## config.mk

```make
export PLATFORM = asap7
export DESIGN_NAME = nrf_spi_responder
export DESIGN_NICKNAME = d
export VERILOG_FILES = /design/src/rtl/nrf_spi_responder.sv
export SDC_FILE = /design/constraint.sdc
export NUM_CORES = 1
export LEC_CHECK = 0
export ABC_CLOCK_PERIOD_IN_PS = 2820
export BUFFER_PORTS_ARGS = -buffer_cell BUFx2_ASAP7_75t_R
export CORE_UTILIZATION = 45
export CORNER = WC
export DETAILED_ROUTE_END_ITERATION = 12
export PLACE_DENSITY = 0.65
export SLEW_MARGIN = 20
export SYNTH_ARGS = -nofsm -noshare
export SYNTH_HDL_FRONTEND = slang
export SYNTH_SLANG_ARGS = --single-unit
```

## constraint.sdc

```tcl
# times in ps, capacitances in fF
create_clock -name clk_50 -period 2820 [get_ports clk_50]
set_clock_uncertainty 5 [all_clocks]
set_input_delay 141 -clock clk_50 [delete_from_list [all_inputs] [get_ports clk_50]]
set_output_delay 141 -clock clk_50 [all_outputs]
set_load 0.5 [all_outputs]
```

## src/rtl/nrf_spi_responder.sv

```systemverilog
// SPI mode-0 target emulating the nRF24L01 register port (R_REGISTER/W_REGISTER/NOP).
// SCK/CSN/MOSI are oversampled on clk_50; the 32x8 register file is written only from SPI.
module nrf_spi_responder #(
    parameter int          SYNC_STAGES = 2,
    parameter logic [7:0]  RST_CONFIG  = 8'h08,
    parameter logic [7:0]  RST_STATUS  = 8'h0E
) (
    input  logic        clk_50,
    input  logic        rst,
    input  logic        sck,
    input  logic        csn,
    input  logic        mosi,
    output logic        miso,
    output logic        miso_oe,
    output logic        rx_valid,
    output logic [7:0]  rx_byte,
    output logic        wr_valid,
    output logic [4:0]  wr_addr,
    output logic [7:0]  wr_data,
    output logic        cmd_err,
    output logic        busy
);

    typedef enum logic [2:0] {IDLE, CMD, RD, WR, NOPX, BAD} state_t;

    logic [SYNC_STAGES-1:0] sck_sync_q, csn_sync_q, mosi_sync_q;
    logic                   sck_prev_q, csn_prev_q;
    logic                   sck_s, csn_s, mosi_s;
    logic                   sck_rise, sck_fall, csn_rise, csn_fall;

    state_t      state_q, state_d;
    logic [2:0]  bit_cnt_q, bit_cnt_d;
    logic [4:0]  ptr_q, ptr_d;
    logic [7:0]  rx_shift_q, rx_shift_d;
    logic [7:0]  tx_shift_q, tx_shift_d;
    logic [7:0]  next_q, next_d;
    logic        miso_oe_q, miso_oe_d;
    logic        rx_valid_q, rx_valid_d;
    logic [7:0]  rx_byte_q, rx_byte_d;
    logic        wr_valid_q, wr_valid_d;
    logic [4:0]  wr_addr_q, wr_addr_d;
    logic [7:0]  wr_data_q, wr_data_d;
    logic        cmd_err_q, cmd_err_d;
    logic        wr_en;
    logic [7:0]  byte_in;
    logic [7:0]  regs_q [32];

    assign sck_s    = sck_sync_q[SYNC_STAGES-1];
    assign csn_s    = csn_sync_q[SYNC_STAGES-1];
    assign mosi_s   = mosi_sync_q[SYNC_STAGES-1];
    assign sck_rise = sck_s & ~sck_prev_q;
    assign sck_fall = ~sck_s & sck_prev_q;
    assign csn_rise = csn_s & ~csn_prev_q;
    assign csn_fall = ~csn_s & csn_prev_q;

    // CSN resets to the deasserted level so a select held low through reset is seen as a fall.
    always_ff @(posedge clk_50 or posedge rst) begin
        if (rst) begin
            sck_sync_q  <= '0;
            csn_sync_q  <= '1;
            mosi_sync_q <= '0;
            sck_prev_q  <= 1'b0;
            csn_prev_q  <= 1'b1;
        end else begin
            sck_sync_q  <= {sck_sync_q[SYNC_STAGES-2:0], sck};
            csn_sync_q  <= {csn_sync_q[SYNC_STAGES-2:0], csn};
            mosi_sync_q <= {mosi_sync_q[SYNC_STAGES-2:0], mosi};
            sck_prev_q  <= sck_s;
            csn_prev_q  <= csn_s;
        end
    end

    genvar gi;
    generate
        for (gi = 0; gi < 32; gi++) begin : g_reg
            localparam logic [7:0] RST_VAL = (gi == 0) ? RST_CONFIG :
                                             (gi == 7) ? RST_STATUS : 8'h00;
            always_ff @(posedge clk_50 or posedge rst) begin
                if (rst)
                    regs_q[gi] <= RST_VAL;
                else if (wr_en && ptr_q == 5'(gi))
                    regs_q[gi] <= byte_in;
            end
        end
    endgenerate

    always_comb begin
        state_d    = state_q;
        bit_cnt_d  = bit_cnt_q;
        ptr_d      = ptr_q;
        rx_shift_d = rx_shift_q;
        tx_shift_d = tx_shift_q;
        next_d     = next_q;
        miso_oe_d  = miso_oe_q;
        rx_byte_d  = rx_byte_q;
        wr_addr_d  = wr_addr_q;
        wr_data_d  = wr_data_q;
        rx_valid_d = 1'b0;
        wr_valid_d = 1'b0;
        cmd_err_d  = 1'b0;
        wr_en      = 1'b0;
        byte_in    = {rx_shift_q[6:0], mosi_s};

        if (csn_fall) begin
            state_d    = CMD;
            tx_shift_d = regs_q[7];
            miso_oe_d  = 1'b1;
            bit_cnt_d  = 3'd0;
            next_d     = 8'h00;
        end else begin
            if (state_q != IDLE && sck_rise) begin
                rx_shift_d = byte_in;
                bit_cnt_d  = bit_cnt_q + 3'd1;
                if (bit_cnt_q == 3'd7) begin
                    rx_valid_d = 1'b1;
                    rx_byte_d  = byte_in;
                    next_d     = 8'h00;
                    case (state_q)
                        CMD: begin
                            if (byte_in[7:5] == 3'b000) begin
                                state_d = RD;
                                next_d  = regs_q[byte_in[4:0]];
                                ptr_d   = byte_in[4:0] + 5'd1;
                            end else if (byte_in[7:5] == 3'b001) begin
                                state_d = WR;
                                ptr_d   = byte_in[4:0];
                            end else if (byte_in == 8'hFF) begin
                                state_d = NOPX;
                            end else begin
                                state_d   = BAD;
                                cmd_err_d = 1'b1;
                            end
                        end
                        RD: begin
                            next_d = regs_q[ptr_q];
                            ptr_d  = ptr_q + 5'd1;
                        end
                        WR: begin
                            wr_en      = 1'b1;
                            wr_valid_d = 1'b1;
                            wr_addr_d  = ptr_q;
                            wr_data_d  = byte_in;
                            ptr_d      = ptr_q + 5'd1;
                        end
                        default: ;
                    endcase
                end
            end
            if (state_q != IDLE && sck_fall)
                tx_shift_d = (bit_cnt_q == 3'd0) ? next_q : {tx_shift_q[6:0], 1'b0};
            // A byte completing in the same cycle as CSN rise has already been committed above.
            if (csn_rise) begin
                state_d   = IDLE;
                miso_oe_d = 1'b0;
                bit_cnt_d = 3'd0;
            end
        end
    end

    always_ff @(posedge clk_50 or posedge rst) begin
        if (rst) begin
            state_q    <= IDLE;
            bit_cnt_q  <= 3'd0;
            ptr_q      <= 5'd0;
            rx_shift_q <= 8'h00;
            tx_shift_q <= 8'h00;
            next_q     <= 8'h00;
            miso_oe_q  <= 1'b0;
            rx_valid_q <= 1'b0;
            rx_byte_q  <= 8'h00;
            wr_valid_q <= 1'b0;
            wr_addr_q  <= 5'd0;
            wr_data_q  <= 8'h00;
            cmd_err_q  <= 1'b0;
        end else begin
            state_q    <= state_d;
            bit_cnt_q  <= bit_cnt_d;
            ptr_q      <= ptr_d;
            rx_shift_q <= rx_shift_d;
            tx_shift_q <= tx_shift_d;
            next_q     <= next_d;
            miso_oe_q  <= miso_oe_d;
            rx_valid_q <= rx_valid_d;
            rx_byte_q  <= rx_byte_d;
            wr_valid_q <= wr_valid_d;
            wr_addr_q  <= wr_addr_d;
            wr_data_q  <= wr_data_d;
            cmd_err_q  <= cmd_err_d;
        end
    end

    assign miso     = tx_shift_q[7] & miso_oe_q;
    assign miso_oe  = miso_oe_q;
    assign rx_valid = rx_valid_q;
    assign rx_byte  = rx_byte_q;
    assign wr_valid = wr_valid_q;
    assign wr_addr  = wr_addr_q;
    assign wr_data  = wr_data_q;
    assign cmd_err  = cmd_err_q;
    assign busy     = (state_q != IDLE);

endmodule

```

==> summary.txt, run 1 <==
Yosys
  • Synth Cell Area: 293 µm²
  • FFs w/ async S/R, synth: 1.00
  • Seq/Total Area, Yosys: 0.418
  • Unique masters post-synth: 34
  • Predominant post-synthesis flop cell: DFFASRHQNx1
  • Mapped Cells: 2179
  • #FFs+latches synth: 323
  • Avg Cell Area, Syn: 0.135 µm²
  • Ys Warns: 1

STA
  • Slew @ Worst Pin: 283 ps
  • RSZ-0062 raised after global routing: false
  • Hold Worst Slack: 8.17 ps
  • Max Slew Vio Count: 0
  • Rel. slew slack: 0.117
  • Final Cycle Share: 0.308
  • Final Hold Violating Endpoints: 0
  • Setup Viol. Count Final: 0
  • Tmin final: slightly below 900 ps
  • TNS Setup: 0 ps
  • Achievable frequency: 1150 MHz

Setup path
  • Worst path required time: 2930 ps
  • Reg2reg setup slack: 1951 ps
  • CP endpoint kind: register
  • Worst Setup Start Kind: register
  • Worst-case reg-to-reg path depth: 9
  • CP Launch Point: mosi_sync_q[1]
  • Critical R2R Capture: next_q[5]
  • R2R Path Start: mosi_sync_q[1]
  • Crit path arrival time: 979 ps
  • Critical Path Sink: next_q[5]
  • Critical path type: register to register
  • Crit-path max FO: 80

Drt
  • Detail Route Antenna Nets: 0
  • DR iter-0 viols: ~800
  • TritonRoute pass-1 iters: 5
  • Via density: ~8.3
  • WL final: 7.92 mm
  • # DRC: 0
  • DR vias: between 20000 and 25000
  • Post-DR wirelength/cell: ~3 µm

Clock network
  • Post-CTS Setup Inserts: 0
  • Clk slew on worst S/H paths: ~22 ps
  • CTS Root Cell: BUFx8
  • CTS tree: done
  • H-tree depth: 1
  • CTS sink cnt: roughly 320
  • Worst-Skew Late Latency: 131 ps
  • TritonCTS buffer count: 20
  • Clk buf depth: 3

Floorplanning
  • Total Die Area: approximately 760 µm²
  • Die height: 27.5 µm
  • Core area: 647 µm²
  • Die X: roughly 28 µm
  • I/O Pins: 32
  • # rows: 94
  • Initial Util: 0.453

Final layout
  • Fillcell total: ~3200
  • Final Net Count: 2424
  • Commonest non-fill, non-tap cell in the layout: NAND2x1
  • Multi-input logic area: 145 µm²
  • Post-Layout Inst Area: between 300 and 400 µm²
  • Sequential cell area: ~120 µm²
  • Area delta synth->final: 8.16%
  • Ratio of cells with drive above 1 in the final layout: 0.324
  • ANT cells: 0
  • Final Non-Filler Cells: 2667
  • Commonest cells after routing, fill and taps aside: 428 x NAND2x1, 323 x DFFASRHQNx1, 323 x TIEHIx1, 244 x OA21x2, 238 x OA211x2

Placement
  • Port bufs: 31
  • Placed inst area: 305 µm²
  • Placed instance count: 2614
  • Gpl congestion: 0.617
  • DP HPWL: 5.25 mm

GRT
  • GRT busiest layer: M2
  • Vias in the first global route: 18500
  • Total global routing overflow: 0
  • GR Layer Usage M2: 0.286
  • GR Util All Layers: 0.122
  • Largest net degree at the start of global routing: 97
  • M3 Use GR: 0.260
  • First-pass GRT wire length: 11.5 mm
  • M4 GRT Util: 0.0317

Power
  • Pwr Density: roughly 640 nW/µm²
  • Worst vdd rail ir drop: 484 µV
  • Leak: between 3 and 4 µW
  • Final Total Pwr: 202 µW

Min path
  • Hold path depth: 1
  • Min-Delay Path Class: input port to register

Run
  • Max-cap violation count: 0

Outcome
  • Run status: complete, no violations
==> cells by family (layout without fill, tap and decap cells) <==
kind of cell	after synthesis	count (layout)	synth area share
adder cells (fa/ha/maj)	2	2	0.000895
AO/OA/AOI/OAI	704	704	0.270
other	1	323	0.000149
AND/OR/NAND/NOR	721	721	0.222
XOR/XNOR	5	5	0.00274
flip-flops	323	323	0.418
buffers and inverters	423	353	0.0865
==> final cells by class <==
type | count | share of cell area
Multi-Input combinational cell | 1432 | 0.458
Sequential cell | 323 | 0.386
Tie cell | 323 | 0.0446
Inverter | 233 | 0.0327
Timing Repair Buffer | 86 | 0.0310
Clock buffer | 31 | 0.0248
Tap cell | 236 | 0.0217
Clock inverter | 3 | 0.000736
==> repair_timing <==
action,in CTS,in global routing
gates resized for setup,0,0
endpoints found under the hold margin,0,2
hold buffers,0,2
==> per-layer routing <==
layer	wire length, µm	part of all wire	vias to the layer above
M7	0	0	-
M6	1	0.00013	0
M5	197	0.025	4
M4	1030	0.13	194
M3	4000	0.51	1776
M2	2690	0.34	12600
M1	-	-	7571
==> worst min path at each step <==
stage | start | endpoint | slack (ps)
floorplan | csn_sync_q[0] | csn_sync_q[1] | 62
global placement | mosi_sync_q[0] | mosi_sync_q[1] | 63
detailed placement | csn_sync_q[0] | csn_sync_q[1] | 63
CTS | sck | sck_sync_q[0] | 2
global route | mosi | mosi_sync_q[0] | 0.02
finish | mosi | mosi_sync_q[0] | 8
==> critical path, cell delays in order (launching register included) <==
cell and delay (ps):
DFFASRHQNx1 80, BUFx5 84, BUFx5 138, BUFx5 160
NAND2x1 28, OA211x2 63, OA33x2 62, AO33x2 60
AND2x2 32, AO221x1 46
==> per-stage QoR <==
step	utilization	setup slack, ps
detailed placement	0.471	1993
CTS	0.483	1982
global route	0.490	1935
finish	0.490	1951
global placement	0.470	2001
floorplan	-	702
==> cells in the mapped netlist (all sizes together), types with 32 or more instances <==
cell type | instances | area (µm²)
BUF | 190 | 15.1
OR3 | 42 | 3.67
OA33 | 32 | 4.67
AO21 | 37 | 3.24
NAND2 | 428 | 37.4
OA21 | 244 | 24.9
AND3 | 56 | 4.91
INV | 233 | 10.2
DFFASRHQN | 323 | 122
OA211 | 238 | 27.8
AOI21 | 104 | 12.1
AND2 | 102 | 10.1
==> state kept, by name (all words and copies together) (netlist names), 3 cells and up <==
register and count:
bit_cnt_q 3, next_q 8, ptr_q 5, regs_q 256
rx_byte 8, rx_shift_q 7, state_q 3, tx_shift_q 8
wr_addr 5, wr_data 8
==> power breakdown <==
part           internal (µW)  switching [µW]
sequential              61.3            1.64
combinational           18.6            33.3
clock                   45.6            37.7
(Power assumes the default switching activity.)
==> run 2, diff against run 1 <==
--- a/config.mk
+++ b/config.mk
@@ -5,7 +5,8 @@
 export SDC_FILE = /design/constraint.sdc
 export NUM_CORES = 1
 export LEC_CHECK = 0
-export ABC_CLOCK_PERIOD_IN_PS = 2820
+export ABC_AREA = 1
+export ABC_CLOCK_PERIOD_IN_PS = 847
 export BUFFER_PORTS_ARGS = -buffer_cell BUFx2_ASAP7_75t_R
 export CORE_UTILIZATION = 45
 export CORNER = WC
==> constraint.sdc (replaced) <==
# times in ps, capacitances in fF
create_clock -name clk_50 -period 847 [get_ports clk_50]
set_clock_uncertainty 5 [all_clocks]
set_input_delay 42.35 -clock clk_50 [delete_from_list [all_inputs] [get_ports clk_50]]
set_output_delay 42.35 -clock clk_50 [all_outputs]
set_load 0.5 [all_outputs]
==> run 2 against run 1 <==
  * Die area rose by 8.8%
  * Critical path depth up 1
  * Sequential share of layout area is 3.2 points lower
  * Clock power increased to 3.3 times the previous value
  * Via count up 7.7%
  * Count of clock-buffer cells in the layout shrank 1
  * Largest power group unchanged
  * Highest routed layer unchanged
==> summary.txt, run 2 <==
Outcome
  • Run status: complete, no violations

STA
  • Setup Viol. Count Final: 0
  • Achievable frequency: 1530 MHz
  • Final Hold Violating Endpoints: 0
  • Max Slew Vio Count: 0
  • Final Cycle Share: 0.773
  • Tmin final: approximately 650 ps
  • Slew @ Worst Pin: around 270 ps
  • RSZ-0062 raised after global routing: false
  • TNS Setup: 0 ps
  • Rel. slew slack: 0.166

GRT
  • Vias in the first global route: 20400
  • GR Util All Layers: 0.128
  • Largest net degree at the start of global routing: 84
  • Total global routing overflow: 0
  • First-pass GRT wire length: 13.0 mm

Final layout
  • Max reg flops: roughly 260
  • Most flop-heavy register: regs_q
  • Commonest cells after routing, fill and taps aside: 681 x OAI21x1, 325 x INVx1, 323 x DFFASRHQNx1, 323 x TIEHIx1, 212 x NAND2x1
  • Final Net Count: 2656
  • Fillcell total: 3640
  • Area delta synth->final: 7.59%
  • Commonest non-fill, non-tap cell in the layout: OAI21x1
  • ANT cells: 0
  • Ratio of cells with drive above 1 in the final layout: 0.0998

Floorplanning
  • Die X: 28.7 µm
  • # rows: 98
  • Die height: between 20 and 30 µm
  • I/O Pins: 32
  • Total Die Area: between 800 and 900 µm²
  • Initial Util: 0.455
  • Core area: 706 µm²

Power
  • Clk pwr share: 0.380
  • Gate power share: 0.337
  • Power Internal: roughly 400 µW
  • Pwr Density: 2100 nW/µm²
  • Sw frac: 0.427
  • Final Total Pwr: 724 µW
  • Switching power: 309 µW
  • Worst vdd rail ir drop: 2880 µV
  • Leak: 3.62 µW
  • Sequential power share: 0.283

Run
  • Max-cap violation count: 0

Setup path
  • Reg2reg setup slack: about 190 ps
  • Crit path arrival time: 765 ps
  • Worst-case reg-to-reg path depth: 10
  • Critical path type: register to register
  • CP endpoint kind: register
  • Worst Setup Start Kind: register
  • R2R Path Start: rx_shift_q[0]
  • Crit-path max FO: 52
  • Critical R2R Capture: next_q[2]
  • Worst path required time: 957 ps
  • CP Launch Point: rx_shift_q[0]

Yosys
  • Cell taking the most area after synthesis: DFFASRHQNx1
  • Mapped Cells: around 2400
  • Predominant post-synthesis flop cell: DFFASRHQNx1
  • Ys Warns: 1
  • Unique masters post-synth: 36
  • FFs w/ async S/R, synth: 1.00
  • Count leader, synth: OAI21x1
  • Compound-Gate Fraction of Synth Area: 0.378
  • #FFs+latches synth: 323
  • Top cell type's share of synthesized area: 0.382
  • Synth top area cells: DFFASRHQNx1 38%, OAI21x1 25%, NAND2x1 5.8%
  • Top cells by count, synth: 681 x OAI21x1, 333 x INVx1, 323 x DFFASRHQNx1, 212 x NAND2x1, 166 x BUFx2
  • Synth Cell Area: 321 µm²
  • Post-synthesis simple-gate area fraction: 0.140
  • Adder-cell share of the synthesized area: 0
  • Seq/Total Area, Yosys: 0.382
  • XOR/XNOR Fraction of Synth Area: 0.00200
  • Main combinational cell family by area after synthesis: compound AO/OA/AOI/OAI gates
  • Avg Cell Area, Syn: 0.134 µm²

Min path
  • Hold path depth: 5
  • Min-Delay Path Class: input port to register
  • Worst Hold Path EP: mosi_sync_q[0]
  • Hold_sp: mosi

Clock network
  • CTS Root Cell: BUFx8
  • H-tree depth: 1
  • CTS sink cnt: between 300 and 400
  • TritonCTS buffer count: 20
  • CTS tree: done
  • Worst-Skew Late Latency: 131 ps
  • Clk slew on worst S/H paths: 23 ps
  • Clk buf depth: 3

Drt
  • TritonRoute pass-1 iters: 4
  • DR vias: 23800
  • Post-DR wirelength/cell: 3.07 µm
  • Detail Route Antenna Nets: 0
  • DR iter-0 viols: 320
  • # DRC: 0
  • WL final: 8.93 mm
  • Via density: roughly 8.2

Placement
  • DP HPWL: between 6 and 7 mm
  • Gpl congestion: 0.612
  • Port bufs: 31
run 2: changes by cell type after synthesis, moves of 101 or more:
cell / change
OA211x2: -237
OAI21x1: +664
OA21x2: -214
NOR2x1: +114
INVx1: +101
NAND2x1: -216
run 2: area by class of cell:
type	count	area [µm²]	area share
Timing Repair Buffer	127	11.6	0.0337
Clock buffer	30	7.49	0.0217
Inverter	335	15.0	0.0435
Tap cell	246	7.17	0.0208
Sequential cell	323	122	0.355
Clock inverter	6	0.496	0.00144
Multi-Input combinational cell	1521	167	0.483
Tie cell	323	14.1	0.0409
run 2: per-stage QoR:
| step | utilization | hold slack, ps | cells | setup WS, ps | area (µm²) |
|---|---|---|---|---|---|
| after floorplan | - | 18.5 | 2717 | 138 | 335 |
| after CTS | 0.487 | 3.80 | 2907 | 201 | 344 |
| after detailed placement | 0.474 | 44.7 | 2854 | 214 | 335 |
| after global placement | 0.473 | 44.5 | 2850 | 214 | 334 |
| final | 0.489 | 10.7 | 2911 | 192 | 345 |
| after global routing | 0.489 | 4.98 | 2911 | 181 | 345 |
run 2: logic make-up (layout without fill, tap and decap cells):
kind of cell,count (synthesis),after routing
AOI/OAI and AO/OA,1033,1033
buffers and inverters,550,498
xor gates and xnor gates,4,4
DFF,323,323
other,1,323
and+or+nand+nor,484,484
run 2: how the worst max path moves through the flow:
stage                       endpoint  slack, ps  depth (start not counted)
after global routing       next_q[2]        181                         10
after detailed placement   next_q[2]        214                         10
after CTS                  next_q[2]        201                         10
after global placement     next_q[2]        214                         10
after floorplan           csn_prev_q        138                          1
final                      next_q[2]        192                         10
run 2: worst max-delay path, stage by stage, from the launching register on:
cell and delay (ps):
DFFASRHQNx1 135, BUFx6f 107, NOR2x1 60, BUFx2 80, AO21x1 52, AOI211x1 34
NOR2x1 43, NOR2x1 25, NOR2x1 20, OAI21x1 29, NAND2x1 18
run 2: routing by layer:
| metal | global-route usage | vias up | routed length, µm |
|---|---|---|---|
| M5 | 0.0182 | 2 | 173 |
| M7 | 0 | - | 0 |
| M1 | - | 8060 | - |
| M4 | 0.0281 | 130 | 1190 |
| M2 | 0.310 | 13700 | 3100 |
| M3 | 0.267 | 1906 | 4470 |
| M6 | 0 | 0 | 1 |
run 2: repair_timing:
action | 4_1_cts | 5_1_grt
hold buffers | 17 | 0
setup buffers | 0 | 0
endpoints found under the hold margin | 56 | 0
endpoints found under the setup margin | 0 | 0
run 2: power groups by stage:
| stage | Clock (µW) | Sequential (µW) | Combinational, µW |
|---|---|---|---|
| CTS | 277 | 205 | 237 |
| finish | 275 | 204 | 244 |
| detailed placement | 0 | 209 | 235 |
| global route | 288 | 204 | 252 |
| floorplan | 0 | 206 | 191 |
| global placement | 0 | 209 | 233 |
